===== config.mk =====
export PLATFORM = ihp-sg13g2
export DESIGN_NAME = out_serial_port
export DESIGN_NICKNAME = d
export VERILOG_FILES = /design/src/rtl/out_serial_port_pkg.sv /design/src/rtl/out_fifo.sv /design/src/rtl/out_serial_port.sv
export SDC_FILE = /design/constraint.sdc
export NUM_CORES = 1
export LEC_CHECK = 0
export BUFFER_PORTS_ARGS = -buffer_cell sg13g2_buf_1
export CAP_MARGIN = 0
export CORE_MARGIN = 20
export CORE_UTILIZATION = 54
export DETAILED_ROUTE_END_ITERATION = 16
export PLACE_DENSITY = 0.77
export SLEW_MARGIN = 20
export SYNTH_ARGS = -nofsm -noshare
export SYNTH_HDL_FRONTEND = slang
export SYNTH_HIERARCHICAL = 1
export SYNTH_SLANG_ARGS = --single-unit

===== constraint.sdc =====
create_clock -name clk -period 1.5 [get_ports clk]
set_input_delay 0.075 -clock clk [delete_from_list [all_inputs] [get_ports clk]]
set_output_delay 0.075 -clock clk [all_outputs]
set_load 0.02 [all_outputs]

===== src/rtl/out_serial_port_pkg.sv =====
// ---------------------------------------------------------------------------
// out_serial_port_pkg
// Shared SAP-2 definitions used by the serial output port and its FIFO.
//   WBUS_W      : width of the W-bus data word
//   tx_state_t  : transmitter state encoding (IDLE, START, DATA, STOP)
// ---------------------------------------------------------------------------
package out_serial_port_pkg;

    localparam int WBUS_W = 12;

    typedef enum logic [1:0] {
        IDLE  = 2'd0,
        START = 2'd1,
        DATA  = 2'd2,
        STOP  = 2'd3
    } tx_state_t;

endpackage


===== src/rtl/out_fifo.sv =====
// ---------------------------------------------------------------------------
// out_fifo
// Small power-of-two FIFO that queues words waiting for the transmitter.
// Ports:
//   clk    : system clock, rising edge
//   clr    : synchronous active-high reset, empties the FIFO
//   push   : write din at the tail
//   pop    : advance the head
//   din    : word to write
//   dout   : head entry, combinational
//   count  : number of stored words, 0..DEPTH
//   full   : count == DEPTH
//   empty  : count == 0
// ---------------------------------------------------------------------------
module out_fifo #(
    parameter int W     = 12,
    parameter int DEPTH = 4
) (
    input  logic                     clk,
    input  logic                     clr,
    input  logic                     push,
    input  logic                     pop,
    input  logic [W-1:0]             din,
    output logic [W-1:0]             dout,
    output logic [$clog2(DEPTH):0]   count,
    output logic                     full,
    output logic                     empty
);

    localparam int AW = $clog2(DEPTH);

    logic [W-1:0]  mem [DEPTH];
    logic [AW-1:0] wr_ptr;
    logic [AW-1:0] rd_ptr;
    logic          do_push;
    logic          do_pop;

    // A push into a full FIFO is only legal when the head leaves in the same
    // cycle, and popping an empty FIFO is ignored, so the storage can never
    // be corrupted even if the caller misbehaves.
    assign do_pop  = pop && !empty;
    assign do_push = push && (!full || do_pop);

    // Pointers are exactly log2(DEPTH) bits so they wrap for free; the count
    // carries one extra bit so that "full" and "empty" stay distinguishable.
    always_ff @(posedge clk) begin
        if (clr) begin
            wr_ptr <= '0;
            rd_ptr <= '0;
            count  <= '0;
        end else begin
            if (do_push) begin
                wr_ptr <= wr_ptr + 1'b1;
            end
            if (do_pop) begin
                rd_ptr <= rd_ptr + 1'b1;
            end
            case ({do_push, do_pop})
                2'b10:   count <= count + 1'b1;
                2'b01:   count <= count - 1'b1;
                default: count <= count;
            endcase
        end
    end

    // Storage array needs no reset; only entries between the pointers are
    // ever observed.
    always_ff @(posedge clk) begin
        if (!clr && do_push) begin
            mem[wr_ptr] <= din;
        end
    end

    assign dout  = mem[rd_ptr];
    assign full  = (count == (AW+1)'(DEPTH));
    assign empty = (count == '0);

endmodule


===== src/rtl/out_serial_port.sv =====
// ---------------------------------------------------------------------------
// out_serial_port
// SAP-2 serial output port. Words loaded from the W-bus are queued in a FIFO
// and sent on 'so' as frames: start bit (0), W data bits LSB first, stop bit
// (1), each bit lasting DIV clock cycles.
// Ports:
//   clk   : system clock, rising edge
//   clr   : synchronous active-high reset, aborts any frame and empties FIFO
//   in    : data word from the bus
//   lo    : load strobe, pushes 'in' into the FIFO
//   so    : serial data out, idles high
//   busy  : a frame is in progress or words are queued
//   full  : FIFO holds DEPTH words
//   ovf   : sticky, a load was dropped because the FIFO was full
// ---------------------------------------------------------------------------
module out_serial_port
    import out_serial_port_pkg::*;
#(
    parameter int W     = WBUS_W,
    parameter int DEPTH = 4,
    parameter int DIV   = 4
) (
    input  logic         clk,
    input  logic         clr,
    input  logic [W-1:0] in,
    input  logic         lo,
    output logic         so,
    output logic         busy,
    output logic         full,
    output logic         ovf
);

    localparam int CNT_W = $clog2(DEPTH) + 1;
    localparam int DIV_W = (DIV > 1) ? $clog2(DIV) : 1;
    localparam int BIT_W = $clog2(W);

    tx_state_t          state;
    tx_state_t          state_next;
    logic [DIV_W-1:0]   div_cnt;
    logic [DIV_W-1:0]   div_next;
    logic [BIT_W-1:0]   bit_idx;
    logic [BIT_W-1:0]   bit_next;
    logic [W-1:0]       shift_reg;
    logic [W-1:0]       shift_next;
    logic               so_next;
    logic               busy_next;
    logic               full_next;
    logic               push;
    logic               pop;
    logic               bit_end;
    logic [W-1:0]       fifo_dout;
    logic [CNT_W-1:0]   fifo_count;
    logic [CNT_W-1:0]   count_next;
    logic               fifo_full;
    logic               fifo_empty;

    // A load into a full FIFO still succeeds when the transmitter takes the
    // head on the same edge.
    assign push    = lo && (!fifo_full || pop);
    assign bit_end = (div_cnt == DIV_W'(DIV - 1));

    out_fifo #(
        .W     (W),
        .DEPTH (DEPTH)
    ) u_fifo (
        .clk   (clk),
        .clr   (clr),
        .push  (push),
        .pop   (pop),
        .din   (in),
        .dout  (fifo_dout),
        .count (fifo_count),
        .full  (fifo_full),
        .empty (fifo_empty)
    );

    // State register. All outputs are registered here so 'so' never glitches
    // and the flags line up with the state they describe. Overflow latches
    // whenever a load is refused and only clr clears it.
    always_ff @(posedge clk) begin
        if (clr) begin
            state     <= IDLE;
            div_cnt   <= '0;
            bit_idx   <= '0;
            shift_reg <= '0;
            so        <= 1'b1;
            busy      <= 1'b0;
            full      <= 1'b0;
            ovf       <= 1'b0;
        end else begin
            state     <= state_next;
            div_cnt   <= div_next;
            bit_idx   <= bit_next;
            shift_reg <= shift_next;
            so        <= so_next;
            busy      <= busy_next;
            full      <= full_next;
            if (lo && !push) begin
                ovf <= 1'b1;
            end
        end
    end

    // Next-state logic. The divider restarts at every bit boundary. A word is
    // popped either from IDLE or on the last edge of STOP, which lets queued
    // frames follow each other without any idle gap.
    always_comb begin
        state_next = state;
        div_next   = div_cnt;
        bit_next   = bit_idx;
        shift_next = shift_reg;
        pop        = 1'b0;
        case (state)
            IDLE: begin
                if (!fifo_empty) begin
                    pop        = 1'b1;
                    shift_next = fifo_dout;
                    div_next   = '0;
                    bit_next   = '0;
                    state_next = START;
                end
            end
            START: begin
                if (bit_end) begin
                    div_next   = '0;
                    state_next = DATA;
                end else begin
                    div_next = div_cnt + 1'b1;
                end
            end
            DATA: begin
                if (bit_end) begin
                    div_next = '0;
                    if (bit_idx == BIT_W'(W - 1)) begin
                        state_next = STOP;
                    end else begin
                        bit_next   = bit_idx + 1'b1;
                        shift_next = shift_reg >> 1;
                    end
                end else begin
                    div_next = div_cnt + 1'b1;
                end
            end
            STOP: begin
                if (bit_end) begin
                    div_next = '0;
                    bit_next = '0;
                    if (!fifo_empty) begin
                        pop        = 1'b1;
                        shift_next = fifo_dout;
                        state_next = START;
                    end else begin
                        state_next = IDLE;
                    end
                end else begin
                    div_next = div_cnt + 1'b1;
                end
            end
            default: begin
                state_next = IDLE;
            end
        endcase
    end

    // Output logic, computed from the upcoming state so the registered
    // outputs change on the same edge as the state itself.
    always_comb begin
        count_next = fifo_count + CNT_W'(push) - CNT_W'(pop);
        full_next  = (count_next == CNT_W'(DEPTH));
        busy_next  = (state_next != IDLE) || (count_next != '0);
        case (state_next)
            START:   so_next = 1'b0;
            DATA:    so_next = shift_next[0];
            default: so_next = 1'b1;
        endcase
    end

endmodule


==> results.toml, run 1 <==
[run_status]
status = "complete, but fails checks"
violations = "fanout limit"

[logic_synthesis]
seq_area_frac_synth_pct = 55.7
synth_seq_cells = 81
syn_avg_cell_area_um2 = 21.6
synthCells = 329
yosysUniqueCellTypes = 33
ys_warn_count = 4
netlist_area_um2 = 7120

[timing]
rsz0062_at_grt = "true"
drv_fanout = 1
fin_crit_ps = 1410
max_clock_freq_ghz = 0.710
finalSetupViolations = 0
clock_skew_ps = 6.86
tightest_slew_ps = 274
tns_ps = 0
min_period_over_period_pct = 93.9
slew_viol_final = 0
hold_ws_ps = 293
hold_viol_final = 0
relSlewSlack_pct = 89.1

[clock_network]
clock-sinks = 81
htreeDepth = 4
cts_buffers = 17
root_buffer = "buf_4"
cts.reportedPaths.clkPinSlew_ps = 30
cts_tree = "done"
clock_latency_ps = 340
clockBufferDepth = 2

[place]
place.gp.congestion = 0.472
dp_hpwl_mm = 8.25
port_buffers = 18
dp.cells = 446

[grt]
grt_pass1_vias = 2973
antenna_found_initial = 0
grt.total_usage_pct = 6.58
grt_pass1_wl_mm = 17.8
grt_max_degree = 17
grt-ovfl-total = 0

[drt]
vias = 2799
drtIter0Drc = 183
routed_wl_mm = 11.1
vias_per_cell = 5.65
wl_metal4_um = 114
dr.pass1.iters = 4
antenna_left = 0
wire_per_inst_um = 22.4
drt_drc_violations_left = 0
wl_metal2_mm = 6.30
wl_metal3_mm = 4.67

[worst_setup_path]
cp.arrival_ps = 1630
slowest_stage = "dfrbpq_1"
worstPathRequired_ps = 1720
end_kind = "flop"
worstSetupStartpointType = "flop"
crit_chain = "nor3_1 -> a21o_2 -> inv_4 -> or2_1 -> o21ai_1 -> or4_1 -> buf_4 -> mux2_1"
cp_num_buf_inv = 2
critical_path_class = "flop to flop"
worstPathMaxFanout = 8
crit_family = "simple AND/OR/NAND/NOR gates"
crit_path_max_incr_delay_ps = 210

[cells_and_area]
largest_register_ff_count = 48
nFillCells = 559
fin_util_pct = 69.2
syn_to_final_growth_pct = 21.7
fin_nets = 497
finalNonFillerCells = 495
drive_gt1_share_pct = 7.07
diodes = 0

[power_and_ir_drop]
p_int_mw = 4.69
combPwrFrac_pct = 11.7
clkPwrFrac_pct = 24.9
ir_drop_uv = 6610
p_sw_share_pct = 17.8
leakage_nw = 294
seqPwrFrac_pct = 63.4
power.density_cell_area_nw_per_um2 = 659
p_switching_mw = 1.02

[floorplanning]
die_area_um2 = 24000
nWellTaps = 0
die_height_um = 155
fp.coreArea_um2 = 12500
row_count = 29
initial_utilization_pct = 56.9
die_x_um = 155
io_pins = 19

[worst_hold_path]
hp-class = "flop to flop"

[job]
drv_cap = 0
==> logic make-up (layout without fill, tap and decap cells) <==
group | after synthesis | count (layout) | synth area share (%)
muxes | 62 | 62 | 19.2
other | 2 | 81 | 0.204
and+or+nand+nor | 93 | 93 | 11.5
AOI/OAI and AO/OA | 56 | 56 | 8.15
xor gates and xnor gates | 6 | 6 | 1.22
DFF | 81 | 81 | 55.7
buffers and inverters | 29 | 116 | 4.05
==> synthesized netlist by cell type <==
| cell | count | area (um^2) |
|---|---|---|
| buf_2 | 6 | 54.4 |
| buf_1 | 7 | 50.8 |
| a221oi_1 | 6 | 87.1 |
| buf_8 | 4 | 94.3 |
| a21o_1 | 1 | 12.7 |
| or3_1 | 2 | 25.4 |
| mux2_1 | 50 | 907 |
| xor2_1 | 4 | 58.1 |
| nand4_1 | 4 | 43.5 |
| tiehi | 2 | 14.5 |
| and3_1 | 1 | 12.7 |
| inv_1 | 9 | 49.0 |
| nor2b_1 | 8 | 72.6 |
| nand3_1 | 7 | 63.5 |
| nand2b_1 | 5 | 45.4 |
| nor2_1 | 25 | 181 |
| mux4_1 | 12 | 457 |
| a21oi_1 | 22 | 200 |
| or4_1 | 1 | 14.5 |
| buf_4 | 2 | 29.0 |
| nand3b_1 | 6 | 76.2 |
| and2_1 | 3 | 27.2 |
| o21ai_1 | 13 | 118 |
| inv_4 | 1 | 10.9 |
| xnor2_1 | 2 | 29.0 |
| dfrbpq_1 | 81 | 3970 |
| nor4_1 | 1 | 10.9 |
| nand2_1 | 16 | 116 |
| or2_1 | 6 | 54.4 |
| a22oi_1 | 11 | 119 |
| nor3_1 | 8 | 72.6 |
| a21o_2 | 1 | 14.5 |
| a21oi_2 | 2 | 29.0 |
==> worst paths after layout <==
path                                      start          endpoint  slack (ps)  cells after the start
worst min register to register              ovf               ovf         290                      2
worst min-delay path                        ovf               ovf         290                      2
worst max register to register  u_fifo/count[1]  u_fifo/mem[0][3]          90                      8
worst max-delay path            u_fifo/count[1]  u_fifo/mem[0][3]          90                      8
==> placed cells by master (no fill, tap or decap), drive strengths merged <==
master	instances
a21o	2
a21oi	24
a221oi	6
a22oi	11
and2	3
and3	1
buf	77
dfrbpq	81
dlygate4sd3	14
inv	25
mux2	50
mux4	12
nand2	16
nand2b	5
nand3	7
nand3b	6
nand4	4
nor2	25
nor2b	8
nor3	8
nor4	1
o21ai	13
or2	6
or3	2
or4	1
tiehi	81
xnor2	2
xor2	4
==> cell type report <==
type                    instances  area, um^2  share of cell area [%]
tie cells                      81         588                    6.78
clock buffers                  17         392                    4.52
inverters                      10        59.9                   0.691
clock inverters                15        81.6                   0.942
multi-input cells             217        2850                    32.9
repair buffers                 74         724                    8.35
flip-flops and latches         81        3970                    45.8
==> worst register-to-register path: stages (launching register included) <==
cell      delay (ps)
dfrbpq_1         210
nor3_1           140
a21o_2           150
inv_4             30
or2_1            110
o21ai_1          180
or4_1            170
buf_4            130
mux2_1           170
==> power groups by stage <==
| stage | Combinational, mW | Sequential, mW | Clock (mW) |
|---|---|---|---|
| 2_1_floorplan | 0.524 | 3.60 | 0 |
| 3_3_place_gp | 0.609 | 3.64 | 0 |
| 3_5_place_dp | 0.628 | 3.66 | 0 |
| 4_1_cts | 0.656 | 3.63 | 1.45 |
| 5_1_grt | 0.727 | 3.65 | 1.53 |
| 6_report | 0.666 | 3.62 | 1.42 |
==> timing repair <==
item / in CTS / in global routing
setup endpoints to repair: 0 / 42
gates resized for setup: 0 / 10
hold buffers: 14 / 0
hold endpoints to repair: 51 / 0
setup buffers: 0 / 4
==> metal layers <==
metal   part of all wire, %  track usage (%)  up-vias
Metal1                    -                -     1499
Metal2                   57             17.2     1264
Metal3                   42             9.97       36
Metal4                  1.0                0        0
Metal5                    0                0        -
==> through the flow <==
| stage | instance area, um^2 | setup slack [ps] | total power, mW |
|---|---|---|---|
| 2_1_floorplan | 7730 | -58.2 | 4.12 |
| 4_1_cts | 8610 | 39.3 | 5.73 |
| 3_3_place_gp | 7910 | 72.2 | 4.25 |
| 3_5_place_dp | 7910 | 55.2 | 4.28 |
| 6_report | 8670 | 92.0 | 5.71 |
| 5_1_grt | 8670 | 1.03 | 5.91 |
Note: power is estimated with default switching activity, not from simulation.
==> run 2: changes to the inputs <==
- BUFFER_PORTS_ARGS: -buffer_cell sg13g2_buf_1 -> not set
- CORE_UTILIZATION: 54 -> 56
- DONT_BUFFER_PORTS: not set -> 1
- PLACE_DENSITY: 0.77 -> 0.78
==> run 2 against run 1 <==
Against the previous run: the run still ends with fanout limit unresolved; final area down 1.1%; global-route usage hardly changed; combinational power shrank 0.9%; first-iteration DRC count fell by 6.0%; sequential power about the same; worst hold slack got worse by 270 ps; count of clock-buffer cells in the layout did not move; largest cell class unchanged.
==> results.toml, run 2 (same netlist as run 1, synthesis figures left out) <==
[cells_and_area]
fin_nets = 480
largest_register_ff_count = 48
diodes = 0
drive_gt1_share_pct = 7.74
layout.cells.most_common = "tiehi"
final_cell_mix = "81 x tiehi, 79 x dfrbpq_1, 50 x mux2_1, 32 x buf_1"
fin_util_pct = 69.6
syn_to_final_growth_pct = 20.4

[worst_setup_path]
worstPathRequired_ps = 1710
critical_path_class = "flop to flop"
r2r-end = "u_fifo/mem[0][4]"
r2r-start = "state[0]"
end_kind = "flop"
ff2ff_setup_slack_ps = 70
r2r_cells = 8
worstPathMaxFanout = 8
cp.arrival_ps = 1640
worstSetupStartpointType = "flop"

[drt]
drt_drc_violations_left = 0
drtIter0Drc = 172
wire_per_inst_um = 23.5
antenna_left = 0
dr.pass1.iters = 4
wl_metal3_mm = 4.58
wl_metal4_um = 357
wl_metal2_mm = 6.29
routed_wl_mm = 11.3
vias = 2796
vias_per_cell = 5.85

[grt]
grt_pass1_wl_mm = 17.8
grt.total_usage_pct = 6.57
grt_max_degree = 35
grt-ovfl-total = 0
antenna_found_initial = 0
grt_pass1_vias = 2846

[floorplanning]
nWellTaps = 0
die_x_um = 153
fp.coreArea_um2 = 12300
io_pins = 19
die_area_um2 = 23300
row_count = 29
die_height_um = 153
initial_utilization_pct = 57.8

[clock_network]
cts_buffers = 17
cts_tree = "done"
cts.reportedPaths.clkPinSlew_ps = 30
root_buffer = "buf_4"
clock_latency_ps = 330
clockBufferDepth = 2
clock-sinks = 81
htreeDepth = 4

[run_status]
status = "complete, but fails checks"
violations = "fanout limit"

[worst_hold_path]
min_path_cells = 4
min_to = "full"
hp-start = "lo"
hp-class = "primary input to flop"

[power_and_ir_drop]
ir_drop_uv = 8280
power.density_cell_area_nw_per_um2 = 666
leakage_nw = 288
power_mw = 5.71

[timing]
slew_viol_final = 0
setup_ws_ps = 73.8
tns_ps = 0
relSlewSlack_pct = 87.6
tightest_slew_ps = 310
max_clock_freq_ghz = 0.701
hold_viol_final = 0
min_period_over_period_pct = 95.1
clock_skew_ps = 4.82
drv_fanout = 1
fin_crit_ps = 1430
rsz0062_at_grt = "true"
finalSetupViolations = 0

[place]
port_buffers = 0
place.gp.congestion = 0.476
dp_hpwl_mm = 7.92
place_ws_ps = 38.3

[job]
drv_cap = 0
run 2: final cells by class:
cell class / count / area, um^2
clock buffer: 17 / 392
clock inverter: 15 / 81.6
fill: 550 / 3740
inverter: 10 / 59.9
multi-input combinational: 217 / 2860
sequential: 81 / 3970
tie: 81 / 588
timing repair buffer: 57 / 611
run 2: worst max-delay path by stage:
stage	startpoint	endpoint	slack (ps)	cells after the start
after floorplan	state[0]	u_fifo/mem[0][10]	-60	10
final	state[0]	u_fifo/mem[0][4]	70	8
after global routing	u_fifo/count[0]	u_fifo/mem[0][3]	-50	8
after global placement	state[0]	u_fifo/mem[0][11]	70	8
after CTS	state[1]	u_fifo/mem[0][5]	5	8
after detailed placement	state[1]	u_fifo/mem[0][5]	40	8
run 2: timing repair:
action | in CTS | in global routing
resized for setup | 0 | 11
hold endpoints to repair | 81 | 0
setup endpoints to repair | 0 | 55
setup buffers | 0 | 4
hold buffers | 14 | 0
run 2: worst max-delay path, cell delays in order (launching register included):
cell and delay, ps:
dfrbpq_2 190, nand4_1 150, a21o_2 190, inv_4 30, or2_1 70, o21ai_1 120
or4_1 290, buf_8 130, mux2_1 130
run 2: per-stage QoR:
stage	std cells	hold WS [ps]	instance area (um^2)
2_1_floorplan	408	193	7730
3_3_place_gp	423	145	7750
3_5_place_dp	423	147	7750
4_1_cts	469	5.84	8450
5_1_grt	478	31.8	8570
6_report	478	24.8	8570
run 2: power breakdown:
group	total, mW	switching [mW]	internal (mW)
Sequential	3.63	0.158	3.47
Combinational	0.660	0.279	0.381
Clock	1.41	0.581	0.834
Total	5.71	1.02	4.69
run 2: metal layers:
metal / track usage (%) / vias up / share of wire, %
Metal1: - / 1463 / -
Metal5: 0 / - / 0.22
Metal2: 17.5 / 1265 / 56
Metal3: 9.63 / 65 / 41
Metal4: 0.156 / 3 / 3.2
